[config.mk]
export PLATFORM = ihp-sg13g2
export DESIGN_NAME = ff_sync_multi
export DESIGN_NICKNAME = d
export VERILOG_FILES = /design/src/rtl/ff_sync_multi.sv
export SDC_FILE = /design/constraint.sdc
export NUM_CORES = 1
export LEC_CHECK = 0
export BUFFER_PORTS_ARGS = -buffer_cell sg13g2_buf_4
export CAP_MARGIN = 20
export CORE_UTILIZATION = 43
export CTS_BUF_LIST = sg13g2_buf_8 sg13g2_buf_16
export CTS_CLUSTER_DIAMETER = 100
export DETAILED_ROUTE_END_ITERATION = 10
export HOLD_SLACK_MARGIN = 0.02
export PLACE_DENSITY = 0.86
export SLEW_MARGIN = 0
export SYNTH_ARGS = -nofsm -noshare
export SYNTH_HDL_FRONTEND = slang
export SYNTH_SLANG_ARGS = --single-unit
[constraint.sdc]
create_clock -name clk_b -period 0.8 [get_ports clk_b]
set_input_delay 0.12 -clock clk_b [delete_from_list [all_inputs] [get_ports clk_b]]
set_output_delay 0.12 -clock clk_b [all_outputs]
set_load 0.05 [all_outputs]
[src/rtl/ff_sync_multi.sv]
// Multi-channel clk_b-domain synchronizer with a per-channel stability filter and edge pulses.
// Define FF_SYNC_EDGE_CNT_EN to build saturating per-channel transition counters; otherwise cnt_b is zero.
module ff_sync_multi #(
  parameter int WIDTH  = 4,
  parameter int STAGES = 2,
  parameter int FILTER = 3,
  parameter int CNT_W  = 8
) (
  input  logic                   clk_b,
  input  logic                   rst_b,
  input  logic [WIDTH-1:0]       sig_a,
  input  logic                   cnt_clr,
  output logic [WIDTH-1:0]       sig_b,
  output logic [WIDTH-1:0]       rise_b,
  output logic [WIDTH-1:0]       fall_b,
  output logic [WIDTH*CNT_W-1:0] cnt_b
);

  localparam int                STAB_W   = $clog2(FILTER + 1);
  localparam logic [STAB_W-1:0] STAB_MAX = STAB_W'(FILTER - 1);

  // chain_q[0] captures sig_a; chain_q[STAGES-1] is the synchronized value
  logic [STAGES-1:0][WIDTH-1:0] chain_q;
  logic [WIDTH-1:0]             s;

  logic [WIDTH-1:0][STAB_W-1:0] stab_q, stab_d;
  logic [WIDTH-1:0]             sig_q, sig_d;
  logic [WIDTH-1:0]             rise_q, rise_d;
  logic [WIDTH-1:0]             fall_q, fall_d;

  // NOTE: sequential state uses non-blocking assignments so every flop samples pre-edge values.
  always_ff @(posedge clk_b or posedge rst_b) begin
    if (rst_b) begin
      chain_q <= '0;
    end else begin
      chain_q <= {chain_q[STAGES-2:0], sig_a};
    end
  end

  assign s = chain_q[STAGES-1];

  // NOTE: every always_comb output gets a default first so no latch is inferred.
  always_comb begin
    stab_d = stab_q;
    sig_d  = sig_q;
    rise_d = '0;
    fall_d = '0;
    for (int i = 0; i < WIDTH; i++) begin
      if (s[i] == sig_q[i]) begin
        stab_d[i] = '0;
      end else if (stab_q[i] == STAB_MAX) begin
        sig_d[i]  = s[i];
        stab_d[i] = '0;
        rise_d[i] = s[i];
        fall_d[i] = ~s[i];
      end else begin
        stab_d[i] = stab_q[i] + STAB_W'(1);
      end
    end
  end

  always_ff @(posedge clk_b or posedge rst_b) begin
    if (rst_b) begin
      stab_q <= '0;
      sig_q  <= '0;
      rise_q <= '0;
      fall_q <= '0;
    end else begin
      stab_q <= stab_d;
      sig_q  <= sig_d;
      rise_q <= rise_d;
      fall_q <= fall_d;
    end
  end

  assign sig_b  = sig_q;
  assign rise_b = rise_q;
  assign fall_b = fall_q;

`ifdef FF_SYNC_EDGE_CNT_EN
  logic [WIDTH-1:0][CNT_W-1:0] cnt_q, cnt_d;

  // Clear wins over a coincident transition; counts stick at all-ones
  always_comb begin
    cnt_d = cnt_q;
    for (int i = 0; i < WIDTH; i++) begin
      if (cnt_clr) begin
        cnt_d[i] = '0;
      end else if ((rise_d[i] | fall_d[i]) && (cnt_q[i] != '1)) begin
        cnt_d[i] = cnt_q[i] + CNT_W'(1);
      end
    end
  end

  always_ff @(posedge clk_b or posedge rst_b) begin
    if (rst_b) begin
      cnt_q <= '0;
    end else begin
      cnt_q <= cnt_d;
    end
  end

  assign cnt_b = cnt_q;
`else
  logic unused_cnt_clr;
  assign unused_cnt_clr = cnt_clr;
  assign cnt_b          = '0;
`endif

endmodule
[ihp-sg13g2_excerpts/config.mk]
# Some lines of ihp-sg13g2/config.mk
# A value set with ?= is a default, which the design's own settings replace.
export DONT_USE_CELLS += \
sg13g2_lgcp_1 \
sg13g2_sighold \
sg13g2_slgcp_1 \
sg13g2_dfrbp_2
export IO_PLACER_V ?= Metal2
export IO_PLACER_H ?= Metal3
export MIN_ROUTING_LAYER    ?= Metal2
export MAX_ROUTING_LAYER    ?= Metal5
[ihp-sg13g2_excerpts/tech.lef]
# Some lines of ihp-sg13g2/lef/sg13g2_tech.lef
LAYER Metal2
  TYPE ROUTING ;
  DIRECTION VERTICAL ;
  PITCH 0.48 ;
  WIDTH 0.20 ;
END Metal2
LAYER Metal3
  TYPE ROUTING ;
  DIRECTION HORIZONTAL ;
  PITCH 0.42 ;
  WIDTH 0.20 ;
END Metal3
LAYER Metal4
  TYPE ROUTING ;
  DIRECTION VERTICAL ;
  PITCH 0.48 ;
  WIDTH 0.20 ;
END Metal4
LAYER Metal5
  TYPE ROUTING ;
  DIRECTION HORIZONTAL ;
  PITCH 0.42 ;
  WIDTH 0.20 ;
END Metal5
# Some lines of ihp-sg13g2/lef/sg13g2_stdcell.lef
SITE CoreSite
  CLASS CORE ;
  SIZE 0.48 BY 3.78 ;
END CoreSite
[ihp-sg13g2_excerpts/setRC.tcl]
# Some lines of ihp-sg13g2/setRC.tcl
# Resistance in kohm and capacitance in pF, per um of wire. Final timing uses extracted values instead.
set_layer_rc -layer Metal2 -resistance 2.53519E-03 -capacitance 1.69121E-04
set_layer_rc -layer Metal3 -resistance 1.54329E-03 -capacitance 1.82832E-04
set_layer_rc -layer Metal4 -resistance 6.31424E-04 -capacitance 1.66454E-04
set_layer_rc -layer Metal5 -resistance 6.84051E-04 -capacitance 8.57431E-05
set_wire_rc -signal -resistance 2.07259E-03 -capacitance 1.73072E-04
set_wire_rc -clock -resistance 2.48603E-03 -capacitance 1.44812E-04
[ihp-sg13g2_excerpts/cells.lib]
/* An excerpt, not the whole library; the values are those that the flow read. It holds, for a
   selection of cell families, the type with the most total area after synthesis of the first run.
   Some cells of the worst setup path after layout of the first run are included. Delay tables are
   given for some arcs of that path. The other tables are samples, cut to their first index points.
   Other cells, attributes and tables are omitted. */
/* ihp-sg13g2/lib/sg13g2_stdcell_typ_1p20V_25C.lib */
library (sg13g2_stdcell_typ_1p20V_25C) {
  delay_model : table_lookup;
  capacitive_load_unit (1,pf);
  leakage_power_unit : "1pW";
  time_unit : "1ns";
  voltage_unit : "1V";
  input_threshold_pct_fall : 50;
  input_threshold_pct_rise : 50;
  nom_temperature : 25;
  nom_voltage : 1.2;
  output_threshold_pct_fall : 50;
  output_threshold_pct_rise : 50;
  slew_lower_threshold_pct_fall : 20;
  slew_lower_threshold_pct_rise : 20;
  slew_upper_threshold_pct_fall : 80;
  slew_upper_threshold_pct_rise : 80;
  operating_conditions (sg13g2_stdcell_typ_1p20V_25C) {
    process : 1;
    temperature : 25;
    voltage : 1.2;
  }
  lu_table_template (TIMING_DELAY_7x7ds1) {
    variable_1 : input_net_transition;
    variable_2 : total_output_net_capacitance;
  }
  power_lut_template (passive_POWER_7x1ds1) {
    variable_1 : input_transition_time;
  }
  cell (sg13g2_buf_1) {
    area : 7.2576;
    cell_leakage_power : 110.317;
    pin (X) {
      direction : "output";
      function : "A";
      max_capacitance : 0.3;
    }
    pin (A) {
      direction : "input";
      capacitance : 0.00226339;
    }
  }
  cell (sg13g2_buf_4) {
    area : 14.5152;
    pin (X) {
      direction : "output";
      function : "A";
      max_capacitance : 1.2;
      timing () {
        related_pin : "A";
        timing_sense : positive_unate;
        timing_type : combinational;
        cell_rise (TIMING_DELAY_7x7ds1) {
          index_1 ("0.0186, 0.0966, 0.174, 0.3294, 0.6408, 1.263, 2.5074");
          index_2 ("0.001, 0.0936, 0.156, 0.2592, 0.432, 0.72, 1.2");
          values ( \
            "0.0708627, 0.146472, 0.190494, 0.262318, 0.382614, 0.582578, 0.915767", \
            "0.112562, 0.189354, 0.233147, 0.305124, 0.425221, 0.625319, 0.958699", \
            "0.142069, 0.221334, 0.264958, 0.336668, 0.456993, 0.657009, 0.989728", \
            "0.186016, 0.270647, 0.313167, 0.384914, 0.504516, 0.704125, 1.03711", \
            "0.250398, 0.343617, 0.387176, 0.458528, 0.576566, 0.774763, 1.10751", \
            "0.343592, 0.452729, 0.497676, 0.567669, 0.685707, 0.882699, 1.21466", \
            "0.476174, 0.609273, 0.659483, 0.731131, 0.84833, 1.04444, 1.3752" \
          );
        }
      }
    }
    pin (A) {
      direction : "input";
      capacitance : 0.00370215;
    }
  }
  cell (sg13g2_dfrbpq_1) {
    area : 48.9888;
    cell_leakage_power : 510.516;
    pin (Q) {
      direction : "output";
      function : "IQ";
      max_capacitance : 0.3;
      timing () {
        related_pin : "CLK";
        timing_sense : non_unate;
        timing_type : rising_edge;
        cell_rise (TIMING_DELAY_7x7ds1) {
          index_1 ("0.0186, 0.0966, 0.174, 0.3294, 0.6408, 1.263, 2.5074");
          index_2 ("0.001, 0.0234, 0.039, 0.0648, 0.108, 0.18, 0.3");
          values ( \
            "0.156312, 0.221556, 0.264872, 0.336742, 0.456284, 0.655461, 0.98727", \
            "0.193883, 0.259702, 0.303134, 0.374646, 0.494267, 0.693571, 1.02603", \
            "0.219552, 0.28525, 0.328671, 0.400172, 0.519756, 0.718981, 1.05283", \
            "0.258003, 0.323679, 0.367198, 0.438686, 0.558207, 0.75734, 1.0894", \
            "0.313349, 0.378983, 0.422406, 0.494019, 0.613563, 0.812697, 1.14462", \
            "0.389671, 0.455303, 0.498808, 0.570266, 0.689911, 0.889149, 1.22102", \
            "0.492522, 0.55849, 0.601935, 0.673454, 0.793027, 0.992345, 1.32417" \
          );
        }
      }
    }
    pin (CLK) {
      direction : "input";
      capacitance : 0.00276968;
      internal_power () {
        rise_power (passive_POWER_7x1ds1) {
          index_1 ("0.0186, 0.0966");
          values ( \
            "0.0110468, 0.0106605" \
          );
        }
      }
    }
    pin (D) {
      direction : "input";
      capacitance : 0.00141962;
    }
    pin (RESET_B) {
      direction : "input";
      capacitance : 0.00508666;
    }
    ff (IQ,IQN) {
      clear : "RESET_B'";
      clocked_on : "CLK";
      next_state : "D";
    }
  }
  cell (sg13g2_nor3_1) {
    area : 9.072;
    cell_leakage_power : 95.0841;
    pin (Y) {
      direction : "output";
      function : "!(A+B+C)";
      max_capacitance : 0.3;
    }
    pin (A) {
      direction : "input";
      capacitance : 0.00301098;
    }
    pin (B) {
      direction : "input";
      capacitance : 0.00302226;
    }
    pin (C) {
      direction : "input";
      capacitance : 0.00289876;
    }
  }
}
# Cells and area after synthesis of the first run, for the excerpt's cell types
synth_cells_by_type:
  columns: ["lib_cell", "count", "total_area_um2"]
  rows:
  - ["dfrbpq_1", 28, 1371.7]
  - ["buf_1", 32, 232.2]
  - ["nor3_1", 16, 145.2]
  - ["types not in the excerpt (5)", 26, 266.7]
  - ["total", 102, 2015.8]

# Cell delays on the worst setup path of the routed design of the first run
# Loads are pin plus wire capacitance. Wire resistance can move a delay away from a plain table lookup.
layout_launch:
  kind: "flip-flop to output port"
  launch_clk_at_ns: 0.1391
layout_arcs:
  columns: ["lib_cell", "arc", "edges", "wire_delay_in_ns", "in_slew_ns", "fanout", "load_cap_pF", "cell_delay_ns", "t_out_ns"]
  rows:
  - ["dfrbpq_1", "CLK->Q", "rise->rise", 0.0000, 0.0273, 5, 0.0266, 0.2346, 0.3737]
  - ["buf_4", "A->X", "rise->rise", 0.0001, 0.1139, 1, 0.0526, 0.1618, 0.5357]
layout_capture:
  arrival_time_ns: 0.5364
  required_ns: 0.6800
  path_slack_ns: 0.1436

==> qor.yml, run 1 <==
grt_pass1_vias: 662
drt-metal2-wl_um: 1640
antenna_found_initial: 0
cellPowerDensity_nw_per_um2: 1750
critPathLaunchType: "flip-flop"
grt-ovfl-total: 0
dp_slack_ps: 203
route.metal4.wl_um: 0
ant_nets: 0
avgSynthCellArea_sq_um: 19.8
criticalPathCategory: "flip-flop to primary output"
drv_fanout: 0
grt_max_degree: 9
dpl.hpwl_um: 2420
wl_per_cell_um: 23.2
clkSinkCount: 28
cts_tree: "built"
hold_viol_final: 0
n_tap_cell: 0
critPathMaxFanout: 5
drv_slew: 0
fin_crit_ps: 656
die_w_um: 103
synthCells: 102
placed_area_sq_um: 2290
yosysWarnings: 1
start_util_pct: 46.0
wirelength_um: 2950
ctsResizeCount: 0
slowest_stage: "dfrbpq_1"
gp_congestion: 0.525
drt_first_iter_violations: 28
hold_buffers: 0
vias_per_cell: 4.64
portBuffers: 17
crit_path_cell_trace: "buf_4"
clk_latency_ps: 140
hold_path_class: "input pin to flip-flop"
instances_no_fill: 127
layout-drive-gt1-share_pct: 23.6
route.metal3.wl_um: 1310
cts_max_path_buffers: 2
cts_made_buffers: 5
rsz0062_at_grt: "false"
ys_ff_latch: 28
syn-cell-area_sq_um: 2020
worst_ep_required_time_ps: 680
fin_area_sq_um: 2410
synth_seq_area_share_pct: 68.0
ios: 51
drtPass1Iterations: 2
grtUsageTotal_pct: 4.18
p_leak_nw: 137
num_vias: 589
fmax_mhz: 1520
critical_path_arrival_ps: 540
coreArea_sq_um: 4380
relSlewSlack_pct: 95.3
cts_setup_buffers: 0
skew_ps: 0.292
finalWorstSetupSlack_ps: 144
root_buffer: "buf_8"
diodes: 0
tightest_slew_ps: 119
cap_viol_max_count: 0
dp_cells: 122
setup_viol_count_final: 0
status: "completed"
die_area_sq_um: 10700
path_delay_family: "flip-flops"
crit_path_end_kind: "primary output"
clkTransAtPathRegs_ps: 30
fillerInstances: 242
layout.nets: 136
fp-row-count: 17
area_growth_pct: 19.5
finalCritPeriodShare_pct: 82.0
slowest_delay_ps: 230
irDropWorstVdd_mv: 7.85
yosys.cell_types.count: 8
die_y_um: 103
setup_tns_ps: 0
path_buf_inv: 1
grt_pass1_wl_um: 4710
route.detailed.drc: 0
htreeDepth: 2
[cells by family (layout without fill, tap and decap cells)]
| group | after synthesis | count (layout) | share of synthesized area [%] |
|---|---|---|---|
| buffers and inverters | 45 | 39 | 15.0 |
| DFF | 28 | 28 | 68.0 |
| and+or+nand+nor | 20 | 20 | 10.1 |
| xor gates and xnor gates | 4 | 4 | 2.88 |
| muxes | 4 | 4 | 3.60 |
| other | 1 | 32 | 0.360 |
[layer usage]
metal | global-route usage [%] | up-vias | share of wire, %
Metal1 | - | 331 | -
Metal2 | 10.7 | 258 | 56
Metal3 | 6.59 | 0 | 44
Metal4 | 0 | 0 | 0
Metal5 | 0 | - | 0
[registers in the layout, indices dropped and copies added (netlist names)]
register / count
chain_q: 4
fall_b: 4
rise_b: 4
s: 4
sig_b: 4
stab_q: 8
[cells in the mapped netlist]
cell type | number | area, sq um
dfrbpq_1 | 28 | 1370
inv_1 | 13 | 70.8
tielo | 1 | 7.26
nand2b_2 | 4 | 58.1
nor3_1 | 16 | 145
xnor2_1 | 4 | 58.1
mux2_1 | 4 | 72.6
buf_1 | 32 | 232
[stage by stage]
stage | util, % | total power, mW | hold slack (ps)
floorplan | - | 3.22 | 152
global placement | 52.3 | 3.43 | 184
detailed placement | 52.3 | 3.48 | 186
CTS | 55.0 | 4.25 | 60.3
global route | 55.0 | 4.41 | 55.5
finish | 55.0 | 4.22 | 64.9
[power breakdown]
group	internal, mW	switching (mW)	total, mW
sequential	2.33	0.184	2.52
combinational	0.374	0.574	0.948
clock	0.461	0.298	0.759
total	3.17	1.06	4.22
[path summary, 6_finish.rpt]
path                       slack, ps  cells past startpoint          to       start
min in group asynchronous        240                      2   stab_q[6]       rst_b
max in group asynchronous        360                      3    sig_b[1]       rst_b
max                              140                      1    sig_b[2]    sig_b[2]
min reg2reg                      190                      0        s[0]  chain_q[0]
max reg2reg                      200                      2   stab_q[7]    sig_b[3]
min                               60                      1  chain_q[3]    sig_a[3]
[worst register-to-register path, delay by kind of cell (launching register included)]
| family | cells | stage delay [ps] |
|---|---|---|
| and+or+nand+nor | 1 | 120 |
| xor gates and xnor gates | 1 | 120 |
| DFF | 1 | 220 |
[final cells by class]
cell class / instances / area, sq um / area share (%)
Clock buffer: 5 / 118 / 4.89
Tie cell: 32 / 232 / 9.64
Sequential cell: 28 / 1370 / 56.9
Inverter: 13 / 72.6 / 3.01
Timing Repair Buffer: 21 / 281 / 11.7
Multi-Input combinational cell: 28 / 334 / 13.9
[cell usage in the layout (no fill, tap or decap)]
cell	Yosys	routed
nand2b_2	4	4
inv_1	13	12
buf_1	32	1
buf_8	0	5
buf_2	0	3
inv_2	0	1
nor3_1	16	16
tielo	1	32
xnor2_1	4	4
mux2_1	4	4
buf_4	0	17
dfrbpq_1	28	28
Power figures use the tool's default switching activity.
==> run 2: changes to the inputs <==
--- a/config.mk
+++ b/config.mk
@@ -7,12 +7,12 @@
 export LEC_CHECK = 0
 export BUFFER_PORTS_ARGS = -buffer_cell sg13g2_buf_4
 export CAP_MARGIN = 20
-export CORE_UTILIZATION = 43
+export CORE_UTILIZATION = 47
 export CTS_BUF_LIST = sg13g2_buf_8 sg13g2_buf_16
 export CTS_CLUSTER_DIAMETER = 100
 export DETAILED_ROUTE_END_ITERATION = 10
 export HOLD_SLACK_MARGIN = 0.02
-export PLACE_DENSITY = 0.86
+export PLACE_DENSITY = 0.89
 export SLEW_MARGIN = 0
 export SYNTH_ARGS = -nofsm -noshare
 export SYNTH_HDL_FRONTEND = slang
==> run 2 against run 1 <==
  * Wire length fell by 2.6%
  * Clock skew rose by 1.5 ps
  * Highest routed layer unchanged
  * Sequential share of layout area rose by 0.13 points
  * Final cell count did not move
  * Non-clock buffer count did not move
  * Sequential power barely moved
  * Register-to-register slack barely moved
  * Via count fell by 2.0%
  * Setup slack improved by 0.55 ps
  * Total power fell by 0.20%
  * First-iteration DRC count rose by 18%
  * Largest cell class unchanged
==> qor.yml, run 2 (synthesis gave the netlist of run 1 again) <==
status: "completed"
crit_path_end_kind: "primary output"
worst_ep_required_time_ps: 680
path_delay_family: "flip-flops"
setup_tns_ps: 0
vias_per_cell: 4.54
fp-row-count: 16
htreeDepth: 2
coreArea_sq_um: 3920
clkTransAtPathRegs_ps: 30
finalPower_mw: 4.22
cts_setup_buffers: 0
critPathLaunchType: "flip-flop"
hold_viol_final: 0
final_cell_mix: "tielo (32), dfrbpq_1 (28), buf_4 (17)"
route.detailed.drc: 0
cellPowerDensity_nw_per_um2: 1750
fmax_mhz: 1520
setup_viol_count_final: 0
gp_congestion: 0.570
cts_made_buffers: 5
criticalPathCategory: "flip-flop to primary output"
skew_ps: 1.75
portBuffers: 17
drv_fanout: 0
ant_nets: 0
slowest_delay_ps: 230
rsz0062_at_grt: "false"
die_y_um: 100
drt_first_iter_violations: 33
dp_slack_ps: 179
layout-drive-gt1-share_pct: 21.3
tightest_slew_ps: 221
grt_max_degree: 9
finalWorstSetupSlack_ps: 144
finalCritPeriodShare_pct: 82.0
drtPass1Iterations: 4
hold_path_class: "input pin to flip-flop"
ios: 51
n_tap_cell: 0
critical_path_arrival_ps: 540
area_growth_pct: 19.3
crit_path_cell_trace: "buf_4"
cts_max_path_buffers: 2
cap_viol_max_count: 0
fin_crit_ps: 656
clkSinkCount: 28
largest_register: "stab_q"
drv_slew: 0
dpl.hpwl_um: 2400
die_w_um: 100
grtUsageTotal_pct: 4.44
diodes: 0
layout_commonest_cell: "tielo"
ctsResizeCount: 0
layout.nets: 136
critPathMaxFanout: 5
grt_pass1_vias: 675
worst_hold_slack_ps: 63.1
clk_latency_ps: 140
wirelength_um: 2870
p_leak_nw: 111
root_buffer: "buf_8"
grt-ovfl-total: 0
largest_register_ffs: 8
start_util_pct: 51.4
path_buf_inv: 1
cts_tree: "built"
num_vias: 577
irDropWorstVdd_mv: 14.2
die_area_sq_um: 10100
wl_per_cell_um: 22.6
relSlewSlack_pct: 91.2
grt_pass1_wl_um: 4460
rrSetupSlack_ps: 190
hold_buffers: 0
antenna_found_initial: 0
slowest_stage: "dfrbpq_1"
-- run 2: changes by cell type in the layout (fill, tap and decap cells not counted) --
cell	previous run	this run
buf_1	1	4
buf_2	3	0
-- run 2: final timing paths --
check                        endpoint  startpoint  depth (start not counted)
setup reg to reg            stab_q[0]    sig_b[0]                          2
setup / recovery             sig_b[0]    sig_b[0]                          1
hold reg to reg                  s[3]  chain_q[3]                          0
min in group asynchronous   stab_q[2]       rst_b                          3
hold / removal             chain_q[3]    sig_a[3]                          1
max in group asynchronous   rise_b[3]       rst_b                          3
-- run 2: final cells by class --
class | count | area [sq um]
multi-input combinational | 28 | 334
timing repair buffer | 21 | 276
tie | 32 | 232
fill | 185 | 1520
sequential | 28 | 1370
clock buffer | 5 | 118
inverter | 13 | 72.6
-- run 2: layer usage --
layer,wire length [um],global-route usage (%),up-vias,share of wire [%]
Metal5,0,0,-,0
Metal1,-,-,328,-
Metal4,0,0,0,0
Metal3,1360,6.94,0,47
Metal2,1510,11.4,249,53
-- run 2: stage by stage --
stage	instance area [sq um]	util, %	std cells
2_1_floorplan	2240	-	133
3_3_place_gp	2290	58.3	122
3_5_place_dp	2290	58.3	122
4_1_cts	2400	61.3	127
5_1_grt	2400	61.3	127
6_report	2400	61.3	127
-- run 2: where the power goes --
group          total (mW)  switching, mW  internal (mW)
Combinational       0.950          0.577          0.373
Sequential           2.51          0.175           2.33
Clock               0.759          0.298          0.461
